--- src/rtl/alu_pkg.sv ---
// Shared definitions for the ALU: default widths, command encodings,
// operand-qualifier encodings and the result/flags record.
package alu_pkg;

  localparam int ALU_WIDTH     = 8;
  localparam int ALU_CMD_WIDTH = 4;

  // Arithmetic command set (MODE = 1); 13..15 are illegal.
  typedef enum logic [3:0] {
    ARITH_ADD     = 4'd0,
    ARITH_SUB     = 4'd1,
    ARITH_ADD_CIN = 4'd2,
    ARITH_SUB_CIN = 4'd3,
    ARITH_INC_A   = 4'd4,
    ARITH_DEC_A   = 4'd5,
    ARITH_INC_B   = 4'd6,
    ARITH_DEC_B   = 4'd7,
    ARITH_CMP     = 4'd8,
    ARITH_MUL_INC = 4'd9,
    ARITH_MUL_SHL = 4'd10,
    ARITH_SADD    = 4'd11,
    ARITH_SSUB    = 4'd12
  } arith_cmd_e;

  // Logical command set (MODE = 0); 14..15 are illegal.
  typedef enum logic [3:0] {
    LOGIC_AND     = 4'd0,
    LOGIC_NAND    = 4'd1,
    LOGIC_OR      = 4'd2,
    LOGIC_NOR     = 4'd3,
    LOGIC_XOR     = 4'd4,
    LOGIC_XNOR    = 4'd5,
    LOGIC_NOT_A   = 4'd6,
    LOGIC_NOT_B   = 4'd7,
    LOGIC_SHR1_A  = 4'd8,
    LOGIC_SHL1_A  = 4'd9,
    LOGIC_SHR1_B  = 4'd10,
    LOGIC_SHL1_B  = 4'd11,
    LOGIC_ROL_A_B = 4'd12,
    LOGIC_ROR_A_B = 4'd13
  } logic_cmd_e;

  // INP_VALID encodings: bit0 qualifies OPA, bit1 qualifies OPB.
  localparam logic [1:0] IV_NONE = 2'b00;
  localparam logic [1:0] IV_A    = 2'b01;
  localparam logic [1:0] IV_B    = 2'b10;
  localparam logic [1:0] IV_AB   = 2'b11;

  // Status flags, ordered as they appear on the port list.
  typedef struct packed {
    logic cout;
    logic oflow;
    logic g;
    logic e;
    logic l;
    logic err;
  } alu_flags_t;

  // Full output record at the default width.
  typedef struct packed {
    logic [2*ALU_WIDTH-1:0] res;
    alu_flags_t             flags;
  } alu_out_t;

endpackage

--- src/rtl/alu_mul_stage.sv ---
// One-stage registered multiplier. Holds the product of a multiply command
// (or an error record when operands were missing) for one enabled cycle.
module alu_mul_stage
  import alu_pkg::*;
#(
  parameter int WIDTH = ALU_WIDTH
) (
  input  logic               clk,
  input  logic               rst,
  input  logic               en,
  input  logic               start,
  input  logic               shl_sel,
  input  logic               err_in,
  input  logic [WIDTH-1:0]   opa,
  input  logic [WIDTH-1:0]   opb,
  output logic               pending,
  output logic [2*WIDTH-1:0] res,
  output alu_flags_t         flags
);
  localparam int RW = 2 * WIDTH;
  localparam logic [RW-1:0] ONE = RW'(1);

  logic [RW-1:0] mul_a;
  logic [RW-1:0] mul_b;
  logic          valid_q, valid_d;
  logic [RW-1:0] res_q, res_d;
  logic          err_q, err_d;

  // Operand shaping and product; the product wraps at 2*WIDTH bits.
  always_comb begin
    mul_a   = RW'(opa) + ONE;
    mul_b   = RW'(opb) + ONE;
    if (shl_sel) begin
      mul_a = RW'({opa[WIDTH-2:0], 1'b0});
      mul_b = RW'(opb);
    end
    valid_d = start;
    err_d   = err_in;
    res_d   = err_in ? '0 : (mul_a * mul_b);
  end

  // Pending-product register; frozen while the clock enable is low.
  always_ff @(posedge clk) begin
    if (rst) begin
      valid_q <= 1'b0;
      res_q   <= '0;
      err_q   <= 1'b0;
    end else if (en) begin
      valid_q <= valid_d;
      res_q   <= res_d;
      err_q   <= err_d;
    end
  end

  // Multiplies define no flags other than the error flag.
  always_comb begin
    flags     = '0;
    flags.err = err_q;
  end

  assign pending = valid_q;
  assign res     = res_q;

endmodule

--- src/rtl/alu_design.sv ---
// Clocked integer ALU: combinational decode/compute, a one-stage multiply
// path and a single output register. A non-multiply result that collides
// with a completing multiply is parked for one cycle so results leave in
// command order.
module alu_design
  import alu_pkg::*;
#(
  parameter int WIDTH     = ALU_WIDTH,
  parameter int CMD_WIDTH = ALU_CMD_WIDTH
) (
  input  logic                 CLK,
  input  logic                 RST,
  input  logic                 CE,
  input  logic                 MODE,
  input  logic [CMD_WIDTH-1:0] CMD,
  input  logic [1:0]           INP_VALID,
  input  logic [WIDTH-1:0]     OPA,
  input  logic [WIDTH-1:0]     OPB,
  input  logic                 CIN,
  output logic [2*WIDTH-1:0]   RES,
  output logic                 COUT,
  output logic                 OFLOW,
  output logic                 G,
  output logic                 E,
  output logic                 L,
  output logic                 ERR
);
  localparam int RW  = 2 * WIDTH;
  localparam int SHW = $clog2(WIDTH);
  localparam logic [RW-1:0]  ONE   = RW'(1);
  localparam logic [SHW:0]   ROT_W = (SHW + 1)'(WIDTH);

  logic [3:0]       cmd_lo;
  logic             cmd_hi;
  logic             need_a, need_b, legal, is_mul, operands_ok;
  logic [RW-1:0]    a_ext, b_ext, res_c;
  logic [WIDTH:0]   sa, sb, ssum;
  logic [WIDTH-1:0] lg;
  logic [SHW-1:0]   rot_amt;
  logic             rot_range_err;
  alu_flags_t       flags_c;

  logic             mul_pending;
  logic [RW-1:0]    mul_res;
  alu_flags_t       mul_flags;

  logic [RW-1:0]    res_q, res_d;
  alu_flags_t       flags_q, flags_d;
  logic             defer_valid_q, defer_valid_d;
  logic [RW-1:0]    defer_res_q, defer_res_d;
  alu_flags_t       defer_flags_q, defer_flags_d;

  generate
    if (CMD_WIDTH > 4) begin : g_cmd_hi
      assign cmd_hi = |CMD[CMD_WIDTH-1:4];
    end else begin : g_cmd_narrow
      assign cmd_hi = 1'b0;
    end
  endgenerate
  assign cmd_lo = CMD[3:0];

  // Command legality, operand requirements and multiply detection.
  always_comb begin
    need_a = 1'b1;
    need_b = 1'b1;
    legal  = ~cmd_hi;
    is_mul = 1'b0;
    if (MODE) begin
      case (cmd_lo)
        ARITH_INC_A, ARITH_DEC_A:     need_b = 1'b0;
        ARITH_INC_B, ARITH_DEC_B:     need_a = 1'b0;
        ARITH_MUL_INC, ARITH_MUL_SHL: is_mul = ~cmd_hi;
        ARITH_ADD, ARITH_SUB, ARITH_ADD_CIN, ARITH_SUB_CIN,
        ARITH_CMP, ARITH_SADD, ARITH_SSUB: ;
        default:                      legal = 1'b0;
      endcase
    end else begin
      case (cmd_lo)
        LOGIC_NOT_A, LOGIC_SHR1_A, LOGIC_SHL1_A: need_b = 1'b0;
        LOGIC_NOT_B, LOGIC_SHR1_B, LOGIC_SHL1_B: need_a = 1'b0;
        LOGIC_AND, LOGIC_NAND, LOGIC_OR, LOGIC_NOR, LOGIC_XOR,
        LOGIC_XNOR, LOGIC_ROL_A_B, LOGIC_ROR_A_B: ;
        default:                                 legal = 1'b0;
      endcase
    end
    operands_ok = (~need_a | INP_VALID[0]) & (~need_b | INP_VALID[1]);
  end

  // Single-cycle result and flags for every non-multiply command.
  always_comb begin
    res_c         = '0;
    lg            = '0;
    flags_c       = '0;
    ssum          = '0;
    a_ext         = RW'(OPA);
    b_ext         = RW'(OPB);
    sa            = {OPA[WIDTH-1], OPA};
    sb            = {OPB[WIDTH-1], OPB};
    rot_amt       = OPB[SHW-1:0];
    rot_range_err = |(OPB >> SHW);
    if (MODE) begin
      case (cmd_lo)
        ARITH_ADD:     begin res_c = a_ext + b_ext;              flags_c.cout  = res_c[WIDTH]; end
        ARITH_SUB:     begin res_c = a_ext - b_ext;              flags_c.oflow = (OPA < OPB); end
        ARITH_ADD_CIN: begin res_c = a_ext + b_ext + RW'(CIN);   flags_c.cout  = res_c[WIDTH]; end
        ARITH_SUB_CIN: begin res_c = a_ext - b_ext - RW'(CIN);   flags_c.oflow = (a_ext < b_ext + RW'(CIN)); end
        ARITH_INC_A:   begin res_c = a_ext + ONE;                flags_c.cout  = res_c[WIDTH]; end
        ARITH_DEC_A:   begin res_c = a_ext - ONE;                flags_c.oflow = (OPA == '0); end
        ARITH_INC_B:   begin res_c = b_ext + ONE;                flags_c.cout  = res_c[WIDTH]; end
        ARITH_DEC_B:   begin res_c = b_ext - ONE;                flags_c.oflow = (OPB == '0); end
        ARITH_CMP: begin
          flags_c.g = (OPA > OPB);
          flags_c.e = (OPA == OPB);
          flags_c.l = (OPA < OPB);
        end
        // Signed ops keep the WIDTH+1-bit sum; carry is not defined for them.
        ARITH_SADD: begin
          ssum          = sa + sb;
          res_c         = RW'(ssum);
          flags_c.oflow = (OPA[WIDTH-1] == OPB[WIDTH-1]) && (ssum[WIDTH-1] != OPA[WIDTH-1]);
          flags_c.g     = ($signed(OPA) > $signed(OPB));
          flags_c.e     = (OPA == OPB);
          flags_c.l     = ($signed(OPA) < $signed(OPB));
        end
        ARITH_SSUB: begin
          ssum          = sa - sb;
          res_c         = RW'(ssum);
          flags_c.oflow = (OPA[WIDTH-1] != OPB[WIDTH-1]) && (ssum[WIDTH-1] != OPA[WIDTH-1]);
          flags_c.g     = ($signed(OPA) > $signed(OPB));
          flags_c.e     = (OPA == OPB);
          flags_c.l     = ($signed(OPA) < $signed(OPB));
        end
        default: ;
      endcase
    end else begin
      case (cmd_lo)
        LOGIC_AND:     lg = OPA & OPB;
        LOGIC_NAND:    lg = ~(OPA & OPB);
        LOGIC_OR:      lg = OPA | OPB;
        LOGIC_NOR:     lg = ~(OPA | OPB);
        LOGIC_XOR:     lg = OPA ^ OPB;
        LOGIC_XNOR:    lg = ~(OPA ^ OPB);
        LOGIC_NOT_A:   lg = ~OPA;
        LOGIC_NOT_B:   lg = ~OPB;
        LOGIC_SHR1_A:  lg = OPA >> 1;
        LOGIC_SHL1_A:  lg = OPA << 1;
        LOGIC_SHR1_B:  lg = OPB >> 1;
        LOGIC_SHL1_B:  lg = OPB << 1;
        // Out-of-range rotate amount flags ERR but still delivers the rotation.
        LOGIC_ROL_A_B: begin
          lg          = (OPA << rot_amt) | (OPA >> (ROT_W - {1'b0, rot_amt}));
          flags_c.err = rot_range_err;
        end
        LOGIC_ROR_A_B: begin
          lg          = (OPA >> rot_amt) | (OPA << (ROT_W - {1'b0, rot_amt}));
          flags_c.err = rot_range_err;
        end
        default: ;
      endcase
      res_c = RW'(lg);
    end
    if (!legal || !operands_ok) begin
      res_c       = '0;
      flags_c     = '0;
      flags_c.err = 1'b1;
    end
  end

  alu_mul_stage #(.WIDTH(WIDTH)) u_mul (
    .clk     (CLK),
    .rst     (RST),
    .en      (CE),
    .start   (is_mul),
    .shl_sel (cmd_lo == ARITH_MUL_SHL),
    .err_in  (~operands_ok),
    .opa     (OPA),
    .opb     (OPB),
    .pending (mul_pending),
    .res     (mul_res),
    .flags   (mul_flags)
  );

  // Output selection: a finishing multiply wins; a parked result goes next;
  // a fresh non-multiply result is parked whenever the output is taken.
  always_comb begin
    res_d         = res_q;
    flags_d       = flags_q;
    defer_valid_d = 1'b0;
    defer_res_d   = defer_res_q;
    defer_flags_d = defer_flags_q;
    if (mul_pending || defer_valid_q) begin
      res_d   = mul_pending ? mul_res   : defer_res_q;
      flags_d = mul_pending ? mul_flags : defer_flags_q;
      if (!is_mul) begin
        defer_valid_d = 1'b1;
        defer_res_d   = res_c;
        defer_flags_d = flags_c;
      end
    end else if (!is_mul) begin
      res_d   = res_c;
      flags_d = flags_c;
    end
  end

  // Output and parking registers; reset overrides the clock enable.
  always_ff @(posedge CLK) begin
    if (RST) begin
      res_q         <= '0;
      flags_q       <= '0;
      defer_valid_q <= 1'b0;
      defer_res_q   <= '0;
      defer_flags_q <= '0;
    end else if (CE) begin
      res_q         <= res_d;
      flags_q       <= flags_d;
      defer_valid_q <= defer_valid_d;
      defer_res_q   <= defer_res_d;
      defer_flags_q <= defer_flags_d;
    end
  end

  assign RES   = res_q;
  assign COUT  = flags_q.cout;
  assign OFLOW = flags_q.oflow;
  assign G     = flags_q.g;
  assign E     = flags_q.e;
  assign L     = flags_q.l;
  assign ERR   = flags_q.err;

endmodule

--- config.mk ---
export PLATFORM = asap7
export DESIGN_NAME = alu_design
export DESIGN_NICKNAME = d
export VERILOG_FILES = /design/src/rtl/alu_pkg.sv /design/src/rtl/alu_mul_stage.sv /design/src/rtl/alu_design.sv
export SDC_FILE = /design/constraint.sdc
export NUM_CORES = 1
export LEC_CHECK = 0
export BUFFER_PORTS_ARGS = -buffer_cell BUFx2_ASAP7_75t_R
export CAP_MARGIN = 20
export CORE_MARGIN = 3
export CORE_UTILIZATION = 60
export CORNER = BC
export CTS_BUF_LIST = BUFx2_ASAP7_75t_R BUFx4_ASAP7_75t_R BUFx8_ASAP7_75t_R
export CTS_CLUSTER_SIZE = 10
export DETAILED_ROUTE_END_ITERATION = 8
export PLACE_DENSITY_LB_ADDON = 0.08
export RECOVER_POWER = 100
export SETUP_SLACK_MARGIN = 30.0
export SYNTH_ARGS = -nofsm -noshare
export SYNTH_HDL_FRONTEND = slang
export SYNTH_SLANG_ARGS = --single-unit
--- constraint.sdc ---
# times in ps, capacitances in fF
create_clock -name CLK -period 690 [get_ports CLK]
set_input_delay 69 -clock CLK [delete_from_list [all_inputs] [get_ports CLK]]
set_output_delay 69 -clock CLK [all_outputs]
set_load 2 [all_outputs]
==> summary.txt, run 1 <==
gr ovfl total -> 0
post-synthesis async set-or-reset flop share -> 0
Die X -> 21.1 um
dpl cells -> 1304
Final period util -> 0.952
largest net degree at the start of global routing -> 53
clk_skew -> 3.20 ps
final worst setup slack -> 33.0 ps
Synth cell types -> 48
Most used DFF post-synth -> DFFHQNx1
Required @ worst endpoint -> 728 ps
Hold Path Class -> reg -> reg
Max Clk Rate -> 1520 MHz
gpl congestion -> 0.655
Sequential cell area -> 16.6 um^2
Setup violations, final -> 0
Post-Syn Area per Cell -> 0.114 um^2
worst slack, placed -> 2.31 ps
I/O pin total -> 49
Nets -> 1280
area grow syn2layout -> 2.65%
LEAKAGE -> 96.9 nW
Gate power share -> 0.729
Critical path buffers and inverters -> 3
Seq cells post-synth -> 57
RR Startpoint -> u_mul.pending
worst-path cell chain -> BUFx2 -> BUFx2 -> INVx1 -> XNOR2x2 -> OA21x2 -> AND2x2 -> FAx1 -> XNOR2x2 -> XOR2x2 -> FAx1 -> OR2x6 -> FAx1 -> FAx1 -> MAJx2 -> OA221x2 -> OR3x1 -> OA21x2 -> OA21x2 -> OA22x2 -> XNOR2x2 -> AO21x1 -> AND3x1 -> OA21x2
CTS tree -> done
first-pass GRT wire length -> 5.49 mm
die height -> 21.1 um
Synth area leader -> DFFHQNx1
CP Max Fanout -> 13
vias per inst -> 8.66
clk root buf -> BUFx4
# port buffers -> 48
final hold violation count -> 0
final instance area -> 141 um^2
Seq/Total Area, Yosys -> 0.121
slowest CP cell -> FAx1
Max Root-Sink Buffers -> 2
vias in the first global route -> 9840
Yosys top cell area share -> 0.121
final std cells w/o fill -> 1321
most frequent cells in the layout -> INVx1 (138), NAND2x1 (85), OA211x2 (80)
Peak VDD IR -> 3430 uV
CP top delay family -> adder cells
Worst R2R End -> RES[8]
setup_tns -> 0 ps
die area -> 447 um^2
maxcap violations -> 0
fill cell count -> 1314
Cell Area, Synth -> 137 um^2
R2R setup slack -> 342 ps
Post-DP HPWL -> 2.82 mm
htree depth -> 3
worst setup path class -> in -> reg
Worst-Skew Late Latency -> 46 ps
Clock Power Share -> 0.100
pwr dens -> 6440 nW/um^2
Synth area leaders -> DFFHQNx1 (12%), XNOR2x2 (7.9%), FAx1 (7.0%)
Post-DP Area -> 140 um^2
core area -> 224 um^2
P_sw -> 0.000378 W
GRT Resource Usage Total -> 0.0930
# DRC -> 0
R2R depth -> 7
Final Max Tran Viols -> 0
share of post-route cells with drive strength above 1 -> 0.404
status -> finished clean
register share of total power -> 0.171
startpoint types -> input pin
Post-Route Utilization -> 0.630
Final min period -> 657 ps
Routed Antenna Nets -> 0
crit path DAT -> 695 ps
DRT Pass-1 Iters -> 5
Worst-path clk slew -> 16 ps
WHS Endpoint -> defer_res_q[14]
worst-margin pin slew -> 209 ps
area of the multi-input gates -> 107 um^2
Routed Wire Length -> 3.62 mm
hold-critical path depth -> 1
syn_nets -> 1284
Worst slew margin -> 0.348
Switching Fraction -> 0.416
# rows -> 55
initial DRC count -> 398
leading cell type in the layout, fill and taps excluded -> INVx1
max incr delay on CP -> 50 ps
min-delay src -> defer_res_q[14]
cts repair resizes -> 0
P_int -> 0.000530 W
CP Capture Type -> flip-flop
total CTS buffers -> 9
initial core utilization -> 0.614
via count -> 11400
clock sinks -> 57
YS warnings -> 1
post-DR wirelength/cell -> 2.74 um
RSZ-0062 raised after global routing -> false
ant diodes -> 0
synthesized instance count -> 1210
-- synthesized netlist by cell type, types with 4 or more instances --
| cell type | n |
|---|---|
| AOI211x1 | 8 |
| AND2x2 | 77 |
| NAND3x1 | 5 |
| AND4x1 | 22 |
| XNOR2x2 | 68 |
| OR4x1 | 21 |
| MAJx2 | 17 |
| OA222x2 | 4 |
| AO21x1 | 63 |
| XOR2x2 | 19 |
| OA21x2 | 57 |
| NAND2x1 | 85 |
| AO32x1 | 10 |
| INVx1 | 137 |
| BUFx3 | 4 |
| FAx1 | 47 |
| AO221x1 | 19 |
| AND5x1 | 11 |
| AND3x1 | 39 |
| OR5x1 | 9 |
| OR2x2 | 39 |
| OA22x2 | 14 |
| OR3x1 | 42 |
| BUFx6f | 5 |
| OAI22x1 | 14 |
| AOI21x1 | 20 |
| AOI221x1 | 11 |
| AOI22x1 | 14 |
| OAI21x1 | 24 |
| OA211x2 | 80 |
| BUFx2 | 87 |
| DFFHQNx1 | 57 |
| NOR2x1 | 56 |
-- worst max path at each step --
stage | cells after the start | end | slack, ps | from
floorplan | 25 | u_mul.res[13] | 38 | OPA[1]
detailed placement | 24 | u_mul.res[13] | 2 | OPA[1]
CTS | 24 | u_mul.res[13] | 56 | OPA[1]
global route | 24 | u_mul.res[13] | 21 | OPA[2]
finish | 23 | u_mul.res[13] | 33 | OPA[2]
global placement | 22 | u_mul.res[13] | 14 | OPB[0]
-- power groups by stage --
stage | clock network (W) | registers [W] | logic, W
2_1_floorplan | 0 | 0.000157 | 0.000604
3_3_place_gp | 0 | 0.000160 | 0.000652
3_5_place_dp | 0 | 0.000160 | 0.000658
4_1_cts | 0.0000916 | 0.000155 | 0.000659
5_1_grt | 0.0000952 | 0.000156 | 0.000687
6_report | 0.0000907 | 0.000155 | 0.000662
-- logic make-up after synthesis --
group | count (synthesis) | share of synthesized area
AO/OA/AOI/OAI | 354 | 0.313
XOR/XNOR | 88 | 0.103
adder cells (fa/ha/maj) | 64 | 0.0860
buffers and inverters | 234 | 0.0980
flip-flops | 57 | 0.121
AND/OR/NAND/NOR | 413 | 0.279
-- layout make-up --
cell class / count / area share
Clock buffer: 11 / 0.00827
Clock inverter: 5 / 0.00258
Inverter: 138 / 0.0428
Multi-Input combinational cell: 919 / 0.761
Timing Repair Buffer: 81 / 0.0450
Sequential cell: 57 / 0.118
Tap cell: 110 / 0.0227
-- metrics by stage --
stage,power [W],hold slack (ps)
floorplan,0.000762,39.5
global route,0.000938,43.6
global placement,0.000812,40.8
CTS,0.000906,41.4
detailed placement,0.000818,40.7
finish,0.000908,41.8
-- flip-flops by register name, indices dropped and copies added, names as in the netlist, 6 cells and up --
register,flops
defer_res_q,10
u_mul.res,16
defer_flags_q,6
RES,16
-- routing by layer --
layer | global-route usage | part of all wire | vias up | wire length (um)
M7 | 0 | 0 | - | 0
M6 | 0 | 0 | 0 | 0
M1 | - | - | 4154 | -
M5 | 0.0156 | 0.021 | 0 | 77
M3 | 0.178 | 0.46 | 992 | 1670
M2 | 0.217 | 0.34 | 6198 | 1250
M4 | 0.0405 | 0.17 | 90 | 626
-- repair_timing --
item / 4_1_cts / 5_1_grt
hold buffers: 0 / 0
endpoints found under the setup margin: 0 / 1
setup buffers: 0 / 1
Note: power is estimated with default switching activity, not from simulation.
==> run 2, diff against run 1 <==
Settings changed: ABC_AREA set to 1.
==> summary.txt, run 2 <==
area grow syn2layout -> 2.81%
GRT Resource Usage Total -> 0.0917
area of the multi-input gates -> 104 um^2
cell with the most instances after synthesis -> INVx1
core area -> 219 um^2
Max Clk Rate -> 1580 MHz
crit path DAT -> 666 ps
Post-DP Area -> 138 um^2
RSZ-0062 raised after global routing -> false
setup_tns -> 0 ps
slowest CP cell -> BUFx2
final hold violation count -> 0
CP most frequent cell -> FAx1
Routed Wire Length -> 3.42 mm
Most used DFF post-synth -> DFFHQNx1
vias per inst -> 7.77
Synth area leaders -> DFFHQNx1 (12%), NAND2x1 (9.2%), NOR2x1 (8.8%)
Commonest cells post-synth -> INVx1 (215), NAND2x1 (142), NOR2x1 (136)
Die X -> 21.0 um
P_sw -> 0.000362 W
Synth cell types -> 45
Hold Path Class -> reg -> reg
startpoint types -> input pin
Switching Fraction -> 0.456
Required @ worst endpoint -> 722 ps
PnR Total Power -> 0.000793 W
most frequent cells in the layout -> INVx1 (217), NAND2x1 (142), NOR2x1 (136)
# rows -> 54
postcts setup bufs -> 0
Max Root-Sink Buffers -> 2
cts repair resizes -> 0
min-delay src -> ERR
Routed Antenna Nets -> 0
via count -> 11100
max incr delay on CP -> 50 ps
synthesized instance count -> 1301
Worst slew margin -> 0.594
Yosys top cell area share -> 0.122
LEAKAGE -> 91.5 nW
DRT Pass-1 Iters -> 4
maxcap violations -> 0
Final Max Tran Viols -> 0
gr ovfl total -> 0
hold buffers post-CTS -> 0
Worst-Skew Late Latency -> 46 ps
syn_nets -> 1375
fill cell count -> 1349
Clock Power Share -> 0.112
R2R setup slack -> 418 ps
post-synthesis async set-or-reset flop share -> 0
CTS tree -> done
first-pass GRT wire length -> 5.25 mm
hold-critical path depth -> 1
register share of total power -> 0.191
Critical path buffers and inverters -> 6
# DRC -> 0
die area -> 443 um^2
Final min period -> 634 ps
I/O pin total -> 49
Final period util -> 0.918
total CTS buffers -> 9
Seq cells post-synth -> 57
P_int -> 0.000431 W
# port buffers -> 48
largest net degree at the start of global routing -> 35
clock sinks -> 57
leading cell type in the layout, fill and taps excluded -> INVx1
Post-Syn Area per Cell -> 0.104 um^2
CP Max Fanout -> 18
RR Startpoint -> defer_valid_q
clk root buf -> BUFx4
R2R depth -> 5
final hold slack -> 42.9 ps
worst setup path class -> in -> reg
share of post-route cells with drive strength above 1 -> 0.248
status -> finished clean
Gate power share -> 0.697
die height -> 21.0 um
YS warnings -> 1
post-DR wirelength/cell -> 2.40 um
WHS Endpoint -> ERR
final instance area -> 140 um^2
initial DRC count -> 293
worst-margin pin slew -> 130 ps
pwr dens -> 5680 nW/um^2
CP top delay family -> adder cells
CP Capture Type -> flip-flop
Sequential cell area -> 16.6 um^2
htree depth -> 3
gpl congestion -> 0.659
Setup violations, final -> 0
Worst-path clk slew -> 14 ps
Synth area leader -> DFFHQNx1
Seq/Total Area, Yosys -> 0.122
Peak VDD IR -> 2930 uV
Post-DP HPWL -> 2.80 mm
Worst R2R End -> RES[14]
vias in the first global route -> 9888
Cell Area, Synth -> 136 um^2
clk_skew -> 2.37 ps
Nets -> 1386
ant diodes -> 0
initial core utilization -> 0.620
==> run 2: changes by cell type in the layout (fill, tap and decap cells not counted), moves of 40 or more <==
| cell | delta |
|---|---|
| NOR2x1 | +80 |
| AOI21x1 | +59 |
| INVx1 | +79 |
| XNOR2x2 | -65 |
| AO21x1 | +64 |
| NAND2x1 | +57 |
| OR3x1 | -40 |
| OA211x2 | -61 |
==> run 2: worst max-delay path by stage <==
stage / from / to / cells past startpoint
floorplan: CMD[1] / u_mul.res[13] / 29
global placement: CMD[1] / u_mul.res[13] / 26
detailed placement: CMD[1] / u_mul.res[13] / 26
CTS: CMD[1] / u_mul.res[15] / 27
global route: CMD[0] / u_mul.res[15] / 26
finish: CMD[0] / u_mul.res[15] / 26
==> run 2: per-stage QoR <==
stage | utilization | setup slack, ps | std cells
final | 0.637 | 56.5 | 1425
after detailed placement | 0.631 | 36.1 | 1409
after floorplan | - | 76.6 | 1301
after global routing | 0.637 | 34.7 | 1425
after global placement | 0.631 | 41.7 | 1409
after CTS | 0.638 | 84.1 | 1425
==> run 2: area by class of cell <==
type,count,share of cell area
Inverter,225,0.0716
Clock buffer,13,0.00940
Multi-Input combinational cell,957,0.743
Tap cell,108,0.0226
Timing Repair Buffer,62,0.0333
Sequential cell,57,0.119
Clock inverter,3,0.00136
==> run 2: routing by layer <==
layer,GRT usage,vias up,wire (um),part of all wire
M1,-,4196,-,-
M2,0.208,5951,1200,0.35
M3,0.183,824,1610,0.47
M4,0.0297,93,485,0.14
M5,0.0228,4,124,0.036
M6,0,0,1,0.00029
M7,0,-,0,0
==> run 2: cell families after synthesis <==
logic type | synth area share
AOI/OAI and AO/OA | 0.324
xor gates and xnor gates | 0.0453
adders and majority gates | 0.0746
buffers and inverters | 0.114
DFF | 0.122
and+or+nand+nor | 0.320
==> run 2: power groups by stage <==
stage | sequential (W) | combinational (W) | clock [W]
4_1_cts | 0.000152 | 0.000553 | 0.0000896
5_1_grt | 0.000152 | 0.000577 | 0.0000930
6_report | 0.000152 | 0.000553 | 0.0000889
3_5_place_dp | 0.000156 | 0.000552 | 0
3_3_place_gp | 0.000156 | 0.000548 | 0
2_1_floorplan | 0.000155 | 0.000505 | 0
==> run 3, diff against run 2 <==
Settings changed: CAP_MARGIN 20 to unset, PLACE_DENSITY set to 0.8, PLACE_DENSITY_LB_ADDON 0.08 to unset.
==> summary.txt, run 3 (synthesized netlist as in run 2, its figures left out) <==
status -> finished clean
crit path DAT -> 659 ps
Peak VDD IR -> 2540 uV
gpl congestion -> 0.668
LEAKAGE -> 91.4 nW
largest net degree at the start of global routing -> 35
PnR Total Power -> 0.000785 W
clock sinks -> 57
initial DRC count -> 281
I/O pin total -> 49
# port buffers -> 48
Max Clk Rate -> 1590 MHz
htree depth -> 3
final worst setup slack -> 61.1 ps
slowest CP cell -> FAx1
CTS tree -> done
vias in the first global route -> 9982
vias per inst -> 7.93
Post-DP HPWL -> 2.70 mm
RSZ-0062 raised after global routing -> false
hold buffers post-CTS -> 0
GRT Resource Usage Total -> 0.0891
Worst-Skew Late Latency -> 44 ps
Worst R2R End -> defer_res_q[3]
pwr dens -> 5640 nW/um^2
leading cell type in the layout, fill and taps excluded -> INVx1
Routed Antenna Nets -> 0
ant diodes -> 0
Post-DP Area -> 138 um^2
via count -> 11300
Nets -> 1384
Final Max Tran Viols -> 0
most frequent cells in the layout -> INVx1 (217), NAND2x1 (142), NOR2x1 (136)
CP Max Fanout -> 10
hold-critical path depth -> 1
Die X -> 21.0 um
Setup violations, final -> 0
WHS Endpoint -> ERR
clk root buf -> BUFx4
clk_skew -> 1.91 ps
area grow syn2layout -> 2.61%
Routed Wire Length -> 3.31 mm
Final min period -> 629 ps
max incr delay on CP -> 51 ps
worst-margin pin slew -> 131 ps
Worst slew margin -> 0.592
Post-Route Utilization -> 0.636
R2R depth -> 5
startpoint types -> input pin
share of post-route cells with drive strength above 1 -> 0.245
min-delay src -> ERR
gr ovfl total -> 0
DRT Pass-1 Iters -> 4
post-DR wirelength/cell -> 2.33 um
total CTS buffers -> 9
worst setup path class -> in -> reg
Hold Path Class -> reg -> reg
RR Startpoint -> defer_valid_q
Final period util -> 0.911
setup_tns -> 0 ps
Worst-path clk slew -> 13 ps
first-pass GRT wire length -> 5.16 mm
R2R setup slack -> 419 ps
final instance area -> 139 um^2
die area -> 443 um^2
core area -> 219 um^2
worst slack, placed -> 35.2 ps
Max Root-Sink Buffers -> 2
maxcap violations -> 0
fill cell count -> 1257
# rows -> 54
initial core utilization -> 0.620
# DRC -> 0
final hold violation count -> 0
Required @ worst endpoint -> 721 ps
CP Capture Type -> flip-flop
postcts setup bufs -> 0
die height -> 21.0 um
cts repair resizes -> 0
==> run 3: cell types whose count changed in the layout (fill, tap and decap cells not counted) <==
cell    delta
INVx3      -1
BUFx2      -4
INVx2      -1
BUFx6f     +1
==> run 3: cell type report <==
class,count,area (um^2),area share
Multi-Input combinational cell,957,104,0.744
Inverter,225,9.99,0.0717
Timing Repair Buffer,60,4.58,0.0329
Clock buffer,12,1.24,0.00890
Tap cell,108,3.15,0.0226
Clock inverter,1,0.0583,0.000419
Sequential cell,57,16.6,0.119
==> run 3: worst max path at each step <==
| stage | startpoint | endpoint | slack (ps) |
|---|---|---|---|
| after floorplan | CMD[1] | u_mul.res[13] | 77 |
| after detailed placement | CMD[1] | u_mul.res[13] | 35 |
| final | CMD[0] | u_mul.res[15] | 61 |
| after global placement | CMD[1] | u_mul.res[13] | 48 |
| after CTS | CMD[1] | u_mul.res[15] | 82 |
| after global routing | CMD[0] | u_mul.res[15] | 41 |
==> run 3: power by group <==
| part | leakage [nW] | switching (W) | total (W) | internal (W) |
|---|---|---|---|---|
| registers | 9.30 | 0.00000647 | 0.000152 | 0.000145 |
| clock network | 0.957 | 0.0000405 | 0.0000821 | 0.0000416 |
| logic | 81.2 | 0.000310 | 0.000551 | 0.000241 |
| total | 91.4 | 0.000357 | 0.000785 | 0.000428 |
==> run 3: per-layer routing <==
layer	routed length (um)	vias to the layer above	GRT usage
M7	0	-	0
M6	16	2	0
M5	77	17	0.0154
M4	574	100	0.0333
M3	1600	1003	0.183
M2	1040	5947	0.198
M1	-	4189	-
==> run 3: critical path, delay by kind of cell <==
kind            cells  cell delay [ps]
buf+inv             7              125
compound gates      8              117
fa+ha+maj           5              189
simple gates        6              114
xor+xnor            1               33
==> run 3: through the flow <==
| stage | cells | hold slack, ps |
|---|---|---|
| after CTS | 1420 | 43.0 |
| after global placement | 1407 | 42.4 |
| after detailed placement | 1407 | 42.7 |
| after floorplan | 1301 | 40.8 |
| final | 1420 | 43.5 |
| after global routing | 1420 | 45.3 |
